===== src/rtl/fp_add_pipe.sv =====
// Pipelined IEEE-754 adder/subtractor: unpack/align, add/LZC, normalise/round/pack.
// Define FP_ADD_FLAGS_EN to add the out_flags port {inexact, underflow, overflow, invalid}.
module fp_add_pipe #(
  parameter int unsigned EXP_W = 8,
  parameter int unsigned MAN_W = 23
) (
  input  logic                   clk,
  input  logic                   rst_n,
  input  logic                   in_valid,
  output logic                   in_ready,
  input  logic [EXP_W+MAN_W:0]   in_a,
  input  logic [EXP_W+MAN_W:0]   in_b,
  input  logic                   in_op,
  output logic                   out_valid,
  input  logic                   out_ready,
  output logic [EXP_W+MAN_W:0]   out_sum
`ifdef FP_ADD_FLAGS_EN
  ,
  output logic [3:0]             out_flags
`endif
);

  localparam int unsigned W   = EXP_W + MAN_W + 1;
  localparam int unsigned MW  = MAN_W + 4;          // hidden, fraction, guard, round, sticky
  localparam int unsigned SW  = MAN_W + 5;          // MW plus carry
  localparam int unsigned LZW = $clog2(SW + 1);
  localparam int unsigned EW  = EXP_W + 2;
  localparam int unsigned RW  = MAN_W + 2;
  localparam int unsigned SHIFT_CAP = MAN_W + 3;
  localparam logic [EXP_W-1:0] EXP_MAX = '1;
  localparam logic [W-1:0] QNAN = {1'b0, EXP_MAX, 1'b1, {(MAN_W-1){1'b0}}};

  logic en;
  logic out_valid_q;
  logic [W-1:0] out_sum_q;

  assign en        = !(out_valid_q && !out_ready);
  assign in_ready  = en;
  assign out_valid = out_valid_q;
  assign out_sum   = out_sum_q;

  // ---------------------------------------------------------------- stage 1
  logic             sa, sb, zero_a, zero_b, inf_a, inf_b, nan_a, nan_b, a_ge;
  logic [EXP_W-1:0] ea, eb, ex, ey, d;
  logic [MAN_W-1:0] fa, fb, fa_f, fb_f, fx, fy;
  logic             sx, sy;
  logic [MW-1:0]    my_full, y_al;
  logic [2*MW-1:0]  ext;
  logic             spec;
  logic [W-1:0]     spec_val;
  logic             spec_inv;

  assign sa     = in_a[W-1];
  assign ea     = in_a[W-2:MAN_W];
  assign fa     = in_a[MAN_W-1:0];
  assign sb     = in_b[W-1] ^ in_op;
  assign eb     = in_b[W-2:MAN_W];
  assign fb     = in_b[MAN_W-1:0];
  assign zero_a = (ea == '0);
  assign zero_b = (eb == '0);
  assign inf_a  = (ea == EXP_MAX) && (fa == '0);
  assign inf_b  = (eb == EXP_MAX) && (fb == '0);
  assign nan_a  = (ea == EXP_MAX) && (fa != '0);
  assign nan_b  = (eb == EXP_MAX) && (fb != '0);
  assign fa_f   = zero_a ? '0 : fa;
  assign fb_f   = zero_b ? '0 : fb;
  assign a_ge   = {ea, fa_f} >= {eb, fb_f};

  always_comb begin
    sx = a_ge ? sa : sb;
    ex = a_ge ? ea : eb;
    fx = a_ge ? fa_f : fb_f;
    sy = a_ge ? sb : sa;
    ey = a_ge ? eb : ea;
    fy = a_ge ? fb_f : fa_f;
    d  = ex - ey;
    my_full = {1'b1, fy, 3'b000};
    ext  = {my_full, {MW{1'b0}}} >> d;
    if (32'(d) >= SHIFT_CAP) begin
      y_al = {{(MW-1){1'b0}}, 1'b1};
    end else begin
      y_al = ext[2*MW-1:MW] | {{(MW-1){1'b0}}, |ext[MW-1:0]};
    end
  end

  // Results fully decided by operand class bypass the arithmetic path.
  always_comb begin
    spec     = 1'b1;
    spec_val = '0;
    spec_inv = 1'b0;
    if (nan_a || nan_b || (inf_a && inf_b && (sa != sb))) begin
      spec_val = QNAN;
      spec_inv = 1'b1;
    end else if (inf_a) begin
      spec_val = {sa, EXP_MAX, {MAN_W{1'b0}}};
    end else if (inf_b) begin
      spec_val = {sb, EXP_MAX, {MAN_W{1'b0}}};
    end else if (zero_a && zero_b) begin
      spec_val = {sa & sb, {(W-1){1'b0}}};
    end else if (zero_a) begin
      spec_val = {sb, eb, fb};
    end else if (zero_b) begin
      spec_val = {sa, ea, fa};
    end else begin
      spec = 1'b0;
    end
  end

  logic             s1_valid_q, s1_spec_q, s1_sx_q, s1_sub_q;
  logic [W-1:0]     s1_val_q;
  logic [EXP_W-1:0] s1_ex_q;
  logic [MW-1:0]    s1_mx_q, s1_my_q;

  always_ff @(posedge clk or negedge rst_n) begin
    if (!rst_n) begin
      s1_valid_q <= 1'b0;
      s1_spec_q  <= 1'b0;
      s1_sx_q    <= 1'b0;
      s1_sub_q   <= 1'b0;
      s1_val_q   <= '0;
      s1_ex_q    <= '0;
      s1_mx_q    <= '0;
      s1_my_q    <= '0;
    end else if (en) begin
      s1_valid_q <= in_valid;
      if (in_valid) begin
        s1_spec_q <= spec;
        s1_sx_q   <= sx;
        s1_sub_q  <= sx ^ sy;
        s1_val_q  <= spec_val;
        s1_ex_q   <= ex;
        s1_mx_q   <= {1'b1, fx, 3'b000};
        s1_my_q   <= y_al;
      end
    end
  end

  // ---------------------------------------------------------------- stage 2
  logic [SW-1:0]  sum_d;
  logic [LZW-1:0] lzc_d;

  assign sum_d = s1_sub_q ? ({1'b0, s1_mx_q} - {1'b0, s1_my_q})
                          : ({1'b0, s1_mx_q} + {1'b0, s1_my_q});

  always_comb begin
    lzc_d = LZW'(SW);
    for (int i = 0; i < SW; i++) begin
      if (sum_d[i]) lzc_d = LZW'(SW - 1 - i);
    end
  end

  logic             s2_valid_q, s2_spec_q, s2_sx_q;
  logic [W-1:0]     s2_val_q;
  logic [EXP_W-1:0] s2_ex_q;
  logic [SW-1:0]    s2_sum_q;
  logic [LZW-1:0]   s2_lzc_q;

  always_ff @(posedge clk or negedge rst_n) begin
    if (!rst_n) begin
      s2_valid_q <= 1'b0;
      s2_spec_q  <= 1'b0;
      s2_sx_q    <= 1'b0;
      s2_val_q   <= '0;
      s2_ex_q    <= '0;
      s2_sum_q   <= '0;
      s2_lzc_q   <= '0;
    end else if (en) begin
      s2_valid_q <= s1_valid_q;
      if (s1_valid_q) begin
        s2_spec_q <= s1_spec_q;
        s2_sx_q   <= s1_sx_q;
        s2_val_q  <= s1_val_q;
        s2_ex_q   <= s1_ex_q;
        s2_sum_q  <= sum_d;
        s2_lzc_q  <= lzc_d;
      end
    end
  end

  // ---------------------------------------------------------------- stage 3
  logic [MW-1:0]    norm;
  logic [EW-1:0]    e_norm, e_fin;
  logic             g, r, s, round_up, ovf, unf, sum_zero;
  logic [MAN_W:0]   kept;
  logic [RW-1:0]    rnd;
  logic [MAN_W-1:0] frac;
  logic [W-1:0]     res_sum;

  always_comb begin
    if (s2_sum_q[SW-1]) begin
      norm    = MW'(s2_sum_q >> 1);
      norm[0] = s2_sum_q[1] | s2_sum_q[0];
      e_norm  = {2'b00, s2_ex_q} + EW'(1);
    end else begin
      norm   = MW'(s2_sum_q << (s2_lzc_q - LZW'(1)));
      e_norm = {2'b00, s2_ex_q} - (EW'(s2_lzc_q) - EW'(1));
    end
    kept     = norm[MW-1:3];
    g        = norm[2];
    r        = norm[1];
    s        = norm[0];
    round_up = g & (r | s | kept[0]);
    rnd      = {1'b0, kept} + RW'(round_up);
    if (rnd[RW-1]) begin
      frac  = rnd[MAN_W:1];
      e_fin = e_norm + EW'(1);
    end else begin
      frac  = rnd[MAN_W-1:0];
      e_fin = e_norm;
    end
    // e_fin is two's complement; the top bit marks a negative exponent.
    unf      = e_fin[EW-1] || (e_fin == '0);
    ovf      = !e_fin[EW-1] && (e_fin >= {2'b00, EXP_MAX});
    sum_zero = (s2_sum_q == '0);

    if (s2_spec_q)     res_sum = s2_val_q;
    else if (sum_zero) res_sum = '0;
    else if (ovf)      res_sum = {s2_sx_q, EXP_MAX, {MAN_W{1'b0}}};
    else if (unf)      res_sum = {s2_sx_q, {(W-1){1'b0}}};
    else               res_sum = {s2_sx_q, e_fin[EXP_W-1:0], frac};
  end

  always_ff @(posedge clk or negedge rst_n) begin
    if (!rst_n) begin
      out_valid_q <= 1'b0;
      out_sum_q   <= '0;
    end else if (en) begin
      out_valid_q <= s2_valid_q;
      if (s2_valid_q) out_sum_q <= res_sum;
    end
  end

`ifdef FP_ADD_FLAGS_EN
  logic       s1_inv_q, s2_inv_q;
  logic [3:0] res_flags, out_flags_q;

  always_ff @(posedge clk or negedge rst_n) begin
    if (!rst_n) begin
      s1_inv_q <= 1'b0;
      s2_inv_q <= 1'b0;
    end else if (en) begin
      if (in_valid)   s1_inv_q <= spec_inv;
      if (s1_valid_q) s2_inv_q <= s1_inv_q;
    end
  end

  always_comb begin
    res_flags = 4'b0000;
    if (s2_spec_q) begin
      res_flags[0] = s2_inv_q;
    end else if (!sum_zero) begin
      res_flags[1] = ovf;
      res_flags[2] = unf && !ovf;
      res_flags[3] = g | r | s | ovf | unf;
    end
  end

  always_ff @(posedge clk or negedge rst_n) begin
    if (!rst_n) begin
      out_flags_q <= 4'b0000;
    end else if (en && s2_valid_q) begin
      out_flags_q <= res_flags;
    end
  end

  assign out_flags = out_flags_q;
`else
  logic unused_inv;
  assign unused_inv = spec_inv;
`endif

endmodule

===== config.mk =====
export PLATFORM = asap7
export DESIGN_NAME = fp_add_pipe
export DESIGN_NICKNAME = d
export VERILOG_FILES = /design/src/rtl/fp_add_pipe.sv
export SDC_FILE = /design/constraint.sdc
export NUM_CORES = 1
export LEC_CHECK = 0
export BUFFER_PORTS_ARGS = -buffer_cell BUFx2_ASAP7_75t_R
export CORE_MARGIN = 2
export CORE_UTILIZATION = 42
export CORNER = BC
export CTS_CLUSTER_SIZE = 12
export DETAILED_ROUTE_END_ITERATION = 7
export PLACE_DENSITY = 0.61
export SYNTH_ARGS = -nofsm -noshare
export SYNTH_HDL_FRONTEND = slang
export SYNTH_SLANG_ARGS = --single-unit
export TNS_END_PERCENT = 30

===== constraint.sdc =====
# times in ps, capacitances in fF
create_clock -name clk -period 570 [get_ports clk]
set_clock_uncertainty 20 [all_clocks]
set_input_delay 28.5 -clock clk [delete_from_list [all_inputs] [get_ports clk]]
set_output_delay 28.5 -clock clk [all_outputs]
set_load 1 [all_outputs]

==> results of run 1 <==
[power by group]
part	switching, mW	internal (mW)
clock network	0.211	0.299
registers	0.225	0.710
logic	1.42	1.52
[layout by cell type (no fill, tap or decap), types with 9 or more instances in the layout]
cell type	synthesis	routed
OA211x2	175	175
AND2x2	158	158
AO22x1	18	18
AND4x1	27	27
NAND2x1	123	121
AO211x2	23	23
OA21x2	119	119
XOR2x2	29	29
BUFx3	13	85
OA31x2	15	15
MAJx2	34	34
AO21x1	223	223
BUFx16f	0	17
AO32x1	35	35
DFFASRHQNx1	204	204
AOI21x1	109	109
OR5x1	14	14
OAI22x1	19	19
BUFx2	181	279
OA22x2	20	20
AO221x1	39	39
XNOR2x2	81	81
BUFx6f	0	19
NOR2x1	59	57
AND5x1	9	9
AND3x1	66	65
OR3x1	98	98
OR2x2	67	67
NAND3x1	9	9
TIEHIx1	1	204
AOI211x1	20	20
OR4x1	70	70
INVx1	168	166
OAI21x1	73	73
[routing by layer]
layer  part of all wire, %  track usage, %
M2                      36           24.66
M3                      49           21.78
M4                      11           2.103
M5                     3.2           2.317
M6                       0               0
M7                    0.11         0.09526
[synthesized netlist by cell type (3+ instances only)]
library cell  number  area share, %
AO21x1           223            6.6
XNOR2x2           81            4.4
OR3x1             98            2.9
AND5x1             9           0.35
BUFx2            181            4.4
FAx1               6           0.41
AND2x2           158            4.6
AO222x2            3           0.18
AO22x1            18           0.79
BUFx3             13           0.38
XOR2x2            29            1.6
OR2x2             67            2.0
OR5x1             14           0.55
AND3x1            66            1.9
OAI21x1           73            2.9
INVx1            168            2.5
OA211x2          175            6.9
NAND3x1            9           0.49
AND4x1            27           0.93
DFFASRHQNx1      204             26
OA21x2           119            4.1
AO211x2           23            1.8
NAND2x1          123            3.6
AOI21x1          109            4.3
MAJx2             34            1.5
OAI22x1           19           0.93
AOI221x1           6           0.41
NOR3x1             7           0.38
OA22x2            20           0.98
OA31x2            15            1.1
OR4x1             70            2.4
NOR2x1            59            1.7
AO32x1            35            1.4
AOI211x1          20            1.2
AO221x1           39            1.9
AO31x2             5           0.39
OA222x2            8           0.47
AOI22x1            5           0.25
[flip-flops by register name (all words and copies together), names as in the netlist, 5 cells and up]
name	cells
out_sum	32
s1_val_q	32
s2_val_q	32
s2_sum_q	28
s1_my_q	27
s1_mx_q	24
s1_ex_q	8
s2_ex_q	8
s2_lzc_q	5
[stage by stage]
| step | cell area [µm²] | cells |
|---|---|---|
| after floorplan | 306.4 | 2554 |
| after global placement | 315.8 | 2799 |
| after detailed placement | 315.8 | 2799 |
| after CTS | 335.1 | 2997 |
| after global routing | 336.5 | 3009 |
| final | 336.5 | 3009 |
[worst max-delay path, stage by stage, from the launching register on]
cell and delay [ps]:
DFFASRHQNx1 60, BUFx6f 24, BUFx6f 14, OR2x2 17, OA211x2 28, OR3x1 26, AO31x2 18, OA22x2 22
OR5x1 32, OR5x1 33, OR3x2 26, OR4x2 34, OR3x1 24, OR4x2 39, OAI21x1 12, AOI221x1 23
BUFx5 31, OR4x1 26, OA211x2 28, AOI21x1 10
[cell families (layout without fill, tap and decap cells)]
group,count (synthesis),count (layout),synth area share [%]
compound gates,920,920,36.72
xor+xnor,110,110,5.933
fa+ha+maj,40,40,1.912
buf+inv,365,577,7.369
flops,204,204,26.01
other cells,1,204,0.01471
simple gates,711,711,22.04
[how the worst max path moves through the flow]
stage / slack [ps] / startpoint / endpoint / depth (start not counted)
CTS: 7 / s2_lzc_q[1] / out_sum[3] / 18
floorplan: -0.3 / s2_lzc_q[1] / out_sum[16] / 18
global route: -8 / s2_lzc_q[1] / out_sum[17] / 19
detailed placement: 8 / in_a[23] / s1_my_q[0] / 20
global placement: 14 / in_b[24] / s1_my_q[0] / 19
finish: 1 / s2_lzc_q[1] / out_sum[3] / 19
[repair_timing]
action	CTS	global route
setup buffers	0	11
hold endpoints to repair	136	0
endpoints found under the setup margin	0	18
hold buffers	177	0
resized for setup	0	12
[area by class of cell]
class	count	area, µm²	share of cell area (%)
multi-input combinational	1781	198.4	58.96
clock inverter	1	0.3791	0.1126
timing repair buffer	386	30.88	9.176
tap	243	7.086	2.106
clock buffer	20	5.978	1.776
inverter	170	7.523	2.236
sequential	204	77.33	22.98
tie	204	8.923	2.652
==> key figures, run 1 <==
Power
  • Peak VDD IR: 6.196 mV
  • Leakage dissipation: just under 200 nW
  • PwrDens: 13030 nW/µm²
  • Overall Power: approximately 4.4 mW

Final layout
  • # diodes: 0
  • Area delta synth->final: 13.17%
  • Share of layout cells above drive strength 1: a little over two fifths
  • Fillers: approximately 3.6k
  • Fin util: 48.46%
  • Layout net count: 2842

STA
  • Final count of pins violating max slew: 0
  • Final Hold Vio Count: 0
  • WHS: roughly 1.3 ps
  • Relative slew slack: between 10% and 20%
  • Fin crit period: 568.6 ps
  • Final critical-path setup slack: 1.397 ps
  • Crit share post-route: 99.75%
  • Setup TNS: 0 ps
  • Final setup violation count: 0
  • Unrepaired setup endpoints after global routing: yes
  • Max Freq: 1759 MHz
  • Worst-margin pin slew: 286.5 ps

Job
  • Max-Cap Viols: 0

CTS
  • H-tree levels: 1
  • CTS tree: done
  • CTS Buf Count: 20
  • CTS max path bufs: 3
  • Clock root buffer master: BUFx8
  • Clk slew on worst S/H paths: between 9 and 10 ps
  • Worst skew pair latency: 69 ps
  • TritonCTS Sinks: 204

Critical path
  • Crit Path Max Fanout: 8
  • R2R setup slack: 1 ps
  • Startpoint Class: flip-flop
  • Reg2reg start: s2_lzc_q[1]
  • CP Data Arrival Time: about 600 ps
  • WP data required: around 600 ps
  • Worst Setup End Kind: flip-flop
  • Worst r2r dst: out_sum[3]
  • CP Class: reg2reg
  • R2R depth: 19

Yosys
  • Dominant synthesized flop cell: DFFASRHQNx1
  • Cell variety after synth: 46
  • Async SR Flop Fraction: 100.0%
  • Cell Area, Synth: 297.4 µm²
  • Mean Syn Cell Area: between 0.1 and 0.15 µm²
  • Yosys warns: 1
  • Synthesized flop and latch total: 204
  • Sequential-to-total area share from yosys stat: 26.01%
  • Cells after Synth: 2351

Drt
  • Final wirelength: 8.560 mm
  • M3 wire len: 4.229 mm
  • Via count: 25.37k
  • 1st-pass router iterations: 4
  • M2 WL: 3.110 mm
  • DR WL M4: around 930 µm
  • DRC viols: 0
  • Vias per cell: 8.431
  • Initial drt markers: 803
  • Routed len/inst: 2.845 µm
  • Post-route ant nets: 0

Floorplan
  • Die area: approximately 940 µm²
  • # rows: 97
  • Initial core utilization: 42.82%
  • Chip height: 30.61 µm
  • Core Box Area: 694.4 µm²
  • I/O pin cnt: 103
  • Die width: 30.61 µm

Placement
  • Dpl ws: 8.374 ps
  • Port buffer count: 102
  • Final GP Congestion: 0.6113
  • Post-DP HPWL: 6.537 mm

Worst hold path
  • Hold Crit Class: in2async

Global route
  • Largest net degree at the start of global routing: 93
  • Number of global-route vias before repair: 21.99k
  • Total Routing Usage GR: 10.49%
  • First-pass GRT wire length: 12.69 mm
  • Grt ovf: 0

Run status
  • Status: complete, no violations
No activity file was read; power rests on OpenSTA's default activity.
==> run 2, diff against run 1 <==
--- a/config.mk
+++ b/config.mk
@@ -5,7 +5,7 @@
 export SDC_FILE = /design/constraint.sdc
 export NUM_CORES = 1
 export LEC_CHECK = 0
-export BUFFER_PORTS_ARGS = -buffer_cell BUFx2_ASAP7_75t_R
+export BUFFER_PORTS_ARGS = -buffer_cell BUFx3_ASAP7_75t_R
 export CORE_MARGIN = 2
 export CORE_UTILIZATION = 42
 export CORNER = BC
==> run 2 against run 1 <==
Register-to-register slack better by 5 ps; largest power group unchanged; critical endpoint is now out_sum[23]; clock power is 5.7% higher; total power up 1.3%; combinational power barely moved; cell area increased by 0.67%.
==> key figures, run 2 (synthesis results as in run 1) <==
STA
  • Unrepaired setup endpoints after global routing: yes
  • Final Hold Vio Count: 0 (unchanged)
  • Worst-margin pin slew: 262.7 ps (-23.81 ps)
  • Final count of pins violating max slew: 0 (unchanged)
  • Relative slew slack: 17.90% (+7.4 points)
  • Crit share post-route: 98.83% (-0.93 points)
  • Fin crit period: 563.3 ps (-5.295 ps)
  • Max Freq: 1775 MHz (+0.94%)
  • Final setup violation count: 0 (unchanged)

Final layout
  • Final Cell Area: 338.8 µm² (+0.67%)
  • Fillers: 3641 (+0.58%)
  • Final Non-Filler Cells: 3017 (+0.27%)
  • Layout net count: 2847 (+0.18%)
  • Area delta synth->final: 13.92%
  • Area occupied by multi-input gates: 198.4 µm² (unchanged)
  • Reg area: 77.33 µm² (unchanged)
  • Share of layout cells above drive strength 1: 42.18% (+0.17 points)
  • Most frequent cells in the layout: AO21x1 (223), DFFASRHQNx1 (204), TIEHIx1 (204)
  • # diodes: 0 (unchanged)
  • Commonest non-fill, non-tap cell in the layout: AO21x1

Global route
  • First-pass GRT wire length: 12.84 mm (+1.2%)
  • Grt ovf: 0 (unchanged)
  • Number of global-route vias before repair: 21.96k (-0.11%)
  • Total Routing Usage GR: 10.66% (+0.16 points)
  • Largest net degree at the start of global routing: 73 (-22%)

Critical path
  • Worst Setup End Kind: flip-flop
  • Crit path launch: s2_lzc_q[1]
  • CP Class: reg2reg
  • CP max stage cell: DFFASRHQNx1
  • Reg2reg start: s2_lzc_q[1]
  • Startpoint Class: flip-flop
  • WP data required: 603 ps (+3 ps)
  • Most used cell, CP: OR5x1
  • Crit Path Max Fanout: 7 (-1)
  • CP Data Arrival Time: 596 ps (-3 ps)
  • Kind of cell adding the most delay to the critical path: simple AND/OR/NAND/NOR gates
  • Crit-path cells: BUFx10 > BUFx6f > OR2x2 > OA211x2 > OR5x1 > AO22x2 > AO211x2 > OR5x1 > OR5x1 > OR3x2 > OR4x2 > OR3x1 > OR4x2 > AND2x2 > AOI221x1 > BUFx2 > INVx1 > AO21x1 > OA211x2 > AOI21x1
  • Slowest stage delay, CP: 49 ps (-11 ps)
  • Bufs and invs on worst path: 4 (+1)

Drt
  • DR WL M4: 979 µm (+4.9%)
  • DRC viols: 0 (unchanged)
  • Routed len/inst: 2.909 µm (+2.3%)
  • Post-route ant nets: 0 (unchanged)
  • Final wirelength: 8.776 mm (+2.5%)
  • M2 WL: 3.166 mm (+1.8%)
  • M3 wire len: 4.343 mm (+2.7%)
  • Vias per cell: 8.527 (+1.1%)
  • Via count: 25.73k (+1.4%)
  • 1st-pass router iterations: 4 (unchanged)
  • Initial drt markers: 835 (+4.0%)

CTS
  • TritonCTS Sinks: 204 (unchanged)
  • CTS tree: done
  • Worst skew pair latency: 70 ps (about the same)
  • CTS Buf Count: 21 (+5.0%)
  • CTS max path bufs: 3 (unchanged)
  • H-tree levels: 1 (unchanged)
  • Clock root buffer master: BUFx8
  • Clk slew on worst S/H paths: 11 ps (+2 ps)

Power
  • Internal power: 2.567 mW (+1.4%)
  • Clk network pwr share: 12.2% (+0.6 points)
  • Psw: 1.876 mW (+1.1%)
  • Peak VDD IR: 5.861 mV (-5.4%)
  • Combinational power share: 66.9% (about the same)
  • Power share of the sequential group: 21.0% (-0.3 points)
  • Overall Power: 4.443 mW (+1.3%)
  • Leakage dissipation: 199.9 nW (+1.5%)
  • Sw Ratio: 42.22% (-0.064 points)
  • PwrDens: 13110 nW/µm² (+0.63%)

Floorplan
  • Die area: 936.9 µm² (unchanged)
  • I/O pin cnt: 103 (unchanged)
  • # rows: 97 (unchanged)
  • Chip height: 30.61 µm (unchanged)
  • Initial core utilization: 42.82% (unchanged)
  • Die width: 30.61 µm (unchanged)
  • Core Box Area: 694.4 µm² (unchanged)

Placement
  • Placed cell area: 315.9 µm² (about the same)
  • Post-DP HPWL: 6.527 mm (-0.16%)
  • Port buffer count: 102 (unchanged)
  • DP Cell Count: 2782 (-0.61%)
  • Final GP Congestion: 0.6053 (-0.98%)

Worst hold path
  • Hold Crit Class: in2async

Run status
  • Status: complete, no violations

Job
  • Max-Cap Viols: 0 (unchanged)
==> run 2: cell types whose count changed in the layout (fill, tap and decap cells not counted), sizes merged <==
cell and change:
BUF +7, INV +1
==> run 2: what timing repair did <==
| action | 4_1_cts | 5_1_grt |
|---|---|---|
| setup endpoints to repair | 11 | 24 |
| pin swaps | 0 | 10 |
| resized for setup | 2 | 5 |
| hold endpoints to repair | 151 | 0 |
| setup buffers | 0 | 14 |
| hold buffers | 193 | 0 |
| gates cloned | 1 | 2 |
==> run 2: tightest hold or removal path: cells and delay by family <==
family,cells,cell delay [ps]
buffers and inverters,4,57
==> run 2: layout make-up <==
cell class	count	area share (%)
multi-input cells	1781	58.57
flip-flops and latches	204	22.83
repair buffers	390	9.602
tie cells	204	2.634
inverters	170	2.225
well taps	243	2.092
clock buffers	23	1.902
clock inverters	2	0.1463
==> run 2: routing by layer <==
metal	share of wire, %	global-route usage, %	vias up
M7	0	0	-
M6	0	0	0
M5	3.2	2.271	4
M4	11	2.442	178
M3	49	22.03	1946
M2	36	25.01	14380
M1	-	-	9220
==> run 2: power by group through the flow <==
stage	clock network (mW)	logic, mW	registers (mW)
after global routing	0.561	3.07	0.944
after detailed placement	0	2.88	0.939
after floorplan	0	2.55	0.846
after CTS	0.544	2.91	0.930
final	0.540	2.97	0.931
after global placement	0	2.86	0.936
==> run 2: worst paths after layout <==
check	endpoint	slack [ps]	cells after the start
max	out_sum[23]	7	20
min	s2_sum_q[6]	5	4
max reg2reg	out_sum[23]	7	20
min reg2reg	s2_val_q[28]	19	1
max in group asynchronous	out_sum[12]	399	5
min in group clk	s1_mx_q[12]	6	5
==> run 2: metrics by stage <==
step	setup slack (ps)	hold WS, ps	TNS [ps]	utilization, %
final	6.692	5.474	0	48.79
after floorplan	-0.3100	-8.404	-1.689	-
after global placement	3.392	18.09	0	45.49
after CTS	0.1891	0.07277	0	48.53
after detailed placement	-3.976	18.29	-26.10	45.49
after global routing	-3.852	4.000	-26.16	48.79
==> run 3, diff against run 2 <==
--- a/config.mk
+++ b/config.mk
@@ -11,7 +11,7 @@
 export CORNER = BC
 export CTS_CLUSTER_SIZE = 12
 export DETAILED_ROUTE_END_ITERATION = 7
-export PLACE_DENSITY = 0.61
+export PLACE_DENSITY_LB_ADDON = 0.3
 export SYNTH_ARGS = -nofsm -noshare
 export SYNTH_HDL_FRONTEND = slang
 export SYNTH_SLANG_ARGS = --single-unit
==> run 3 against run 2 <==
Flip-flop and latch count stayed put; register-to-register slack worse by 3 ps; largest cell class unchanged; sequential power is 0.9% higher; core utilization is 0.15 points lower; total power is 1.2% lower; global-route usage is 0.27 points lower; critical endpoint is now out_sum[11]; cell count is 0.33% lower; via count is 0.55% lower; sequential share of layout area is 0.072 points higher; non-clock buffer count is 6 lower.
==> key figures, run 3 (synthesis results as in run 1) <==
Drt
  • Initial drt markers: 942 (+13%)
  • DRC viols: 0 (unchanged)
  • M2 WL: 3.010 mm (-4.9%)
  • Routed len/inst: 2.827 µm (-2.8%)
  • Final wirelength: 8.500 mm (-3.1%)
  • Via count: 25.59k (-0.55%)
  • DR WL M4: 998 µm (+1.9%)
  • 1st-pass router iterations: 5 (+1)
  • Post-route ant nets: 0 (unchanged)
  • M3 wire len: 4.236 mm (-2.5%)
  • Vias per cell: 8.509 (-0.22%)

CTS
  • CTS Buf Count: 20 (-4.8%)
  • H-tree levels: 1 (unchanged)
  • CTS max path bufs: 3 (unchanged)
  • CTS tree: done
  • TritonCTS Sinks: 204 (unchanged)
  • Worst skew pair latency: 70 ps (about the same)
  • Clock root buffer master: BUFx8
  • Clk slew on worst S/H paths: 11 ps (about the same)

Floorplan
  • Die width: 30.61 µm (unchanged)
  • I/O pin cnt: 103 (unchanged)
  • Chip height: 30.61 µm (unchanged)
  • # rows: 97 (unchanged)
  • Core Box Area: 694.4 µm² (unchanged)
  • Initial core utilization: 42.82% (unchanged)
  • Die area: 936.9 µm² (unchanged)

Worst hold path
  • Hold_sp: in_valid
  • Hold Crit Class: in2reg

STA
  • Crit share post-route: 99.42% (+0.60 points)
  • Worst-margin pin slew: 257.4 ps (-5.349 ps)
  • Final critical-path setup slack: 3.293 ps (-3.399 ps)
  • Final Hold Vio Count: 0 (unchanged)
  • Fin crit period: 566.7 ps (+3.398 ps)
  • Relative slew slack: 19.58% (+1.7 points)
  • Max Freq: 1765 MHz (-0.60%)
  • Unrepaired setup endpoints after global routing: yes
  • Final count of pins violating max slew: 0 (unchanged)
  • Final setup violation count: 0 (unchanged)

Critical path
  • Crit-path cells: BUFx6f > OR2x2 > OA211x2 > OR5x1 > AO22x2 > AO211x2 > OR5x1 > OR5x1 > OR3x2 > OR4x2 > OR3x1 > OR4x2 > OAI21x1 > AOI221x1 > BUFx5 > OR4x1 > OA211x2 > AOI21x1
  • R2R setup slack: 3 ps (-3 ps)
  • CP Data Arrival Time: 597 ps (about the same)
  • R2R depth: 18 (-10%)
  • Crit Path Max Fanout: 8 (+1)
  • Crit path launch: s2_lzc_q[1]
  • Worst Setup End Kind: flip-flop
  • Worst r2r dst: out_sum[11]
  • WP data required: 600 ps (-3 ps)
  • Worst setup endpoint: out_sum[11]
  • Reg2reg start: s2_lzc_q[1]
  • Startpoint Class: flip-flop
  • CP max stage cell: DFFASRHQNx1
  • Slowest stage delay, CP: 58 ps (+9 ps)
  • CP Class: reg2reg
  • Most used cell, CP: OR5x1

Final layout
  • Share of layout cells above drive strength 1: 41.93% (-0.25 points)
  • Area delta synth->final: 13.57%
  • Layout net count: 2840 (-0.25%)
  • Most frequent cells in the layout: AO21x1 (223), DFFASRHQNx1 (204), TIEHIx1 (204)
  • Fin util: 48.63% (-0.15 points)
  • # diodes: 0 (unchanged)
  • Commonest non-fill, non-tap cell in the layout: AO21x1

Power
  • PwrDens: 12990 nW/µm² (-0.92%)
  • Overall Power: 4.388 mW (-1.2%)
  • Leakage dissipation: 199.1 nW (-0.41%)
  • Peak VDD IR: 5.906 mV (+0.76%)

Job
  • Max-Cap Viols: 0 (unchanged)

Placement
  • Final GP Congestion: 0.6279 (+3.7%)
  • Post-DP HPWL: 6.512 mm (-0.22%)
  • Port buffer count: 102 (unchanged)
  • Dpl ws: -4.063 ps (-0.08676 ps)

Run status
  • Status: complete, no violations

Global route
  • Number of global-route vias before repair: 22.08k (+0.56%)
  • Largest net degree at the start of global routing: 73 (unchanged)
  • First-pass GRT wire length: 12.59 mm (-1.9%)
  • Total Routing Usage GR: 10.39% (-0.27 points)
  • Grt ovf: 0 (unchanged)
[run 3: what timing repair did]
action                                  4_1_cts  5_1_grt
endpoints found under the setup margin       11       23
hold buffers                                174        0
gates resized for setup                       0        9
gates cloned                                  0        2
setup buffers                                 1       12
pin swaps                                     0       13
hold endpoints to repair                    147        0
[run 3: worst max-delay path: cells and delay by family (launching register included)]
kind / cells / cell delay (ps)
and+or+nand+nor: 9 / 270
buffers and inverters: 2 / 51
AOI/OAI and AO/OA: 7 / 144
DFF: 1 / 58
[run 3: final cells by class]
type,count,area (µm²)
fillers,3564,356.7
multi-input cells,1781,198.3
flip-flops and latches,204,77.33
repair buffers,384,32.22
tie cells,204,8.923
inverters,170,7.523
well taps,243,7.086
clock buffers,20,5.978
clock inverters,1,0.3791
[run 3: worst min path at each step]
stage	end	cells past startpoint
3_3_place_gp	s1_val_q[7]	1
4_1_cts	s1_val_q[25]	7
3_5_place_dp	s1_val_q[7]	1
2_1_floorplan	out_sum[0]	0
5_1_grt	s1_mx_q[4]	6
6_report	s1_ex_q[7]	5
[run 3: layer usage]
layer / up-vias / global-route usage, % / share of wire [%]
M1: 9203 / - / -
M2: 14190 / 24.40 / 35
M3: 2022 / 21.78 / 50
M4: 169 / 2.062 / 12
M5: 4 / 2.052 / 2.9
M6: 0 / 0.07776 / 0.071
M7: - / 0 / 0
[run 3: where the power goes]
| part | switching, mW | internal, mW | total [mW] |
|---|---|---|---|
| combinational | 1.41 | 1.53 | 2.94 |
| clock | 0.208 | 0.299 | 0.508 |
| sequential | 0.230 | 0.709 | 0.939 |
| total | 1.85 | 2.54 | 4.39 |
[run 3: per-stage QoR]
stage / area (µm²) / std cells / TNS (ps) / hold WS, ps
final: 337.7 / 3007 / 0 / 4.852
after global routing: 337.7 / 3007 / -34.52 / 2.537
after CTS: 336.3 / 2993 / 0 / 0.4128
after detailed placement: 317.1 / 2797 / -23.28 / 18.27
after global placement: 317.1 / 2797 / 0 / 18.19
after floorplan: 306.4 / 2554 / -1.689 / -8.404
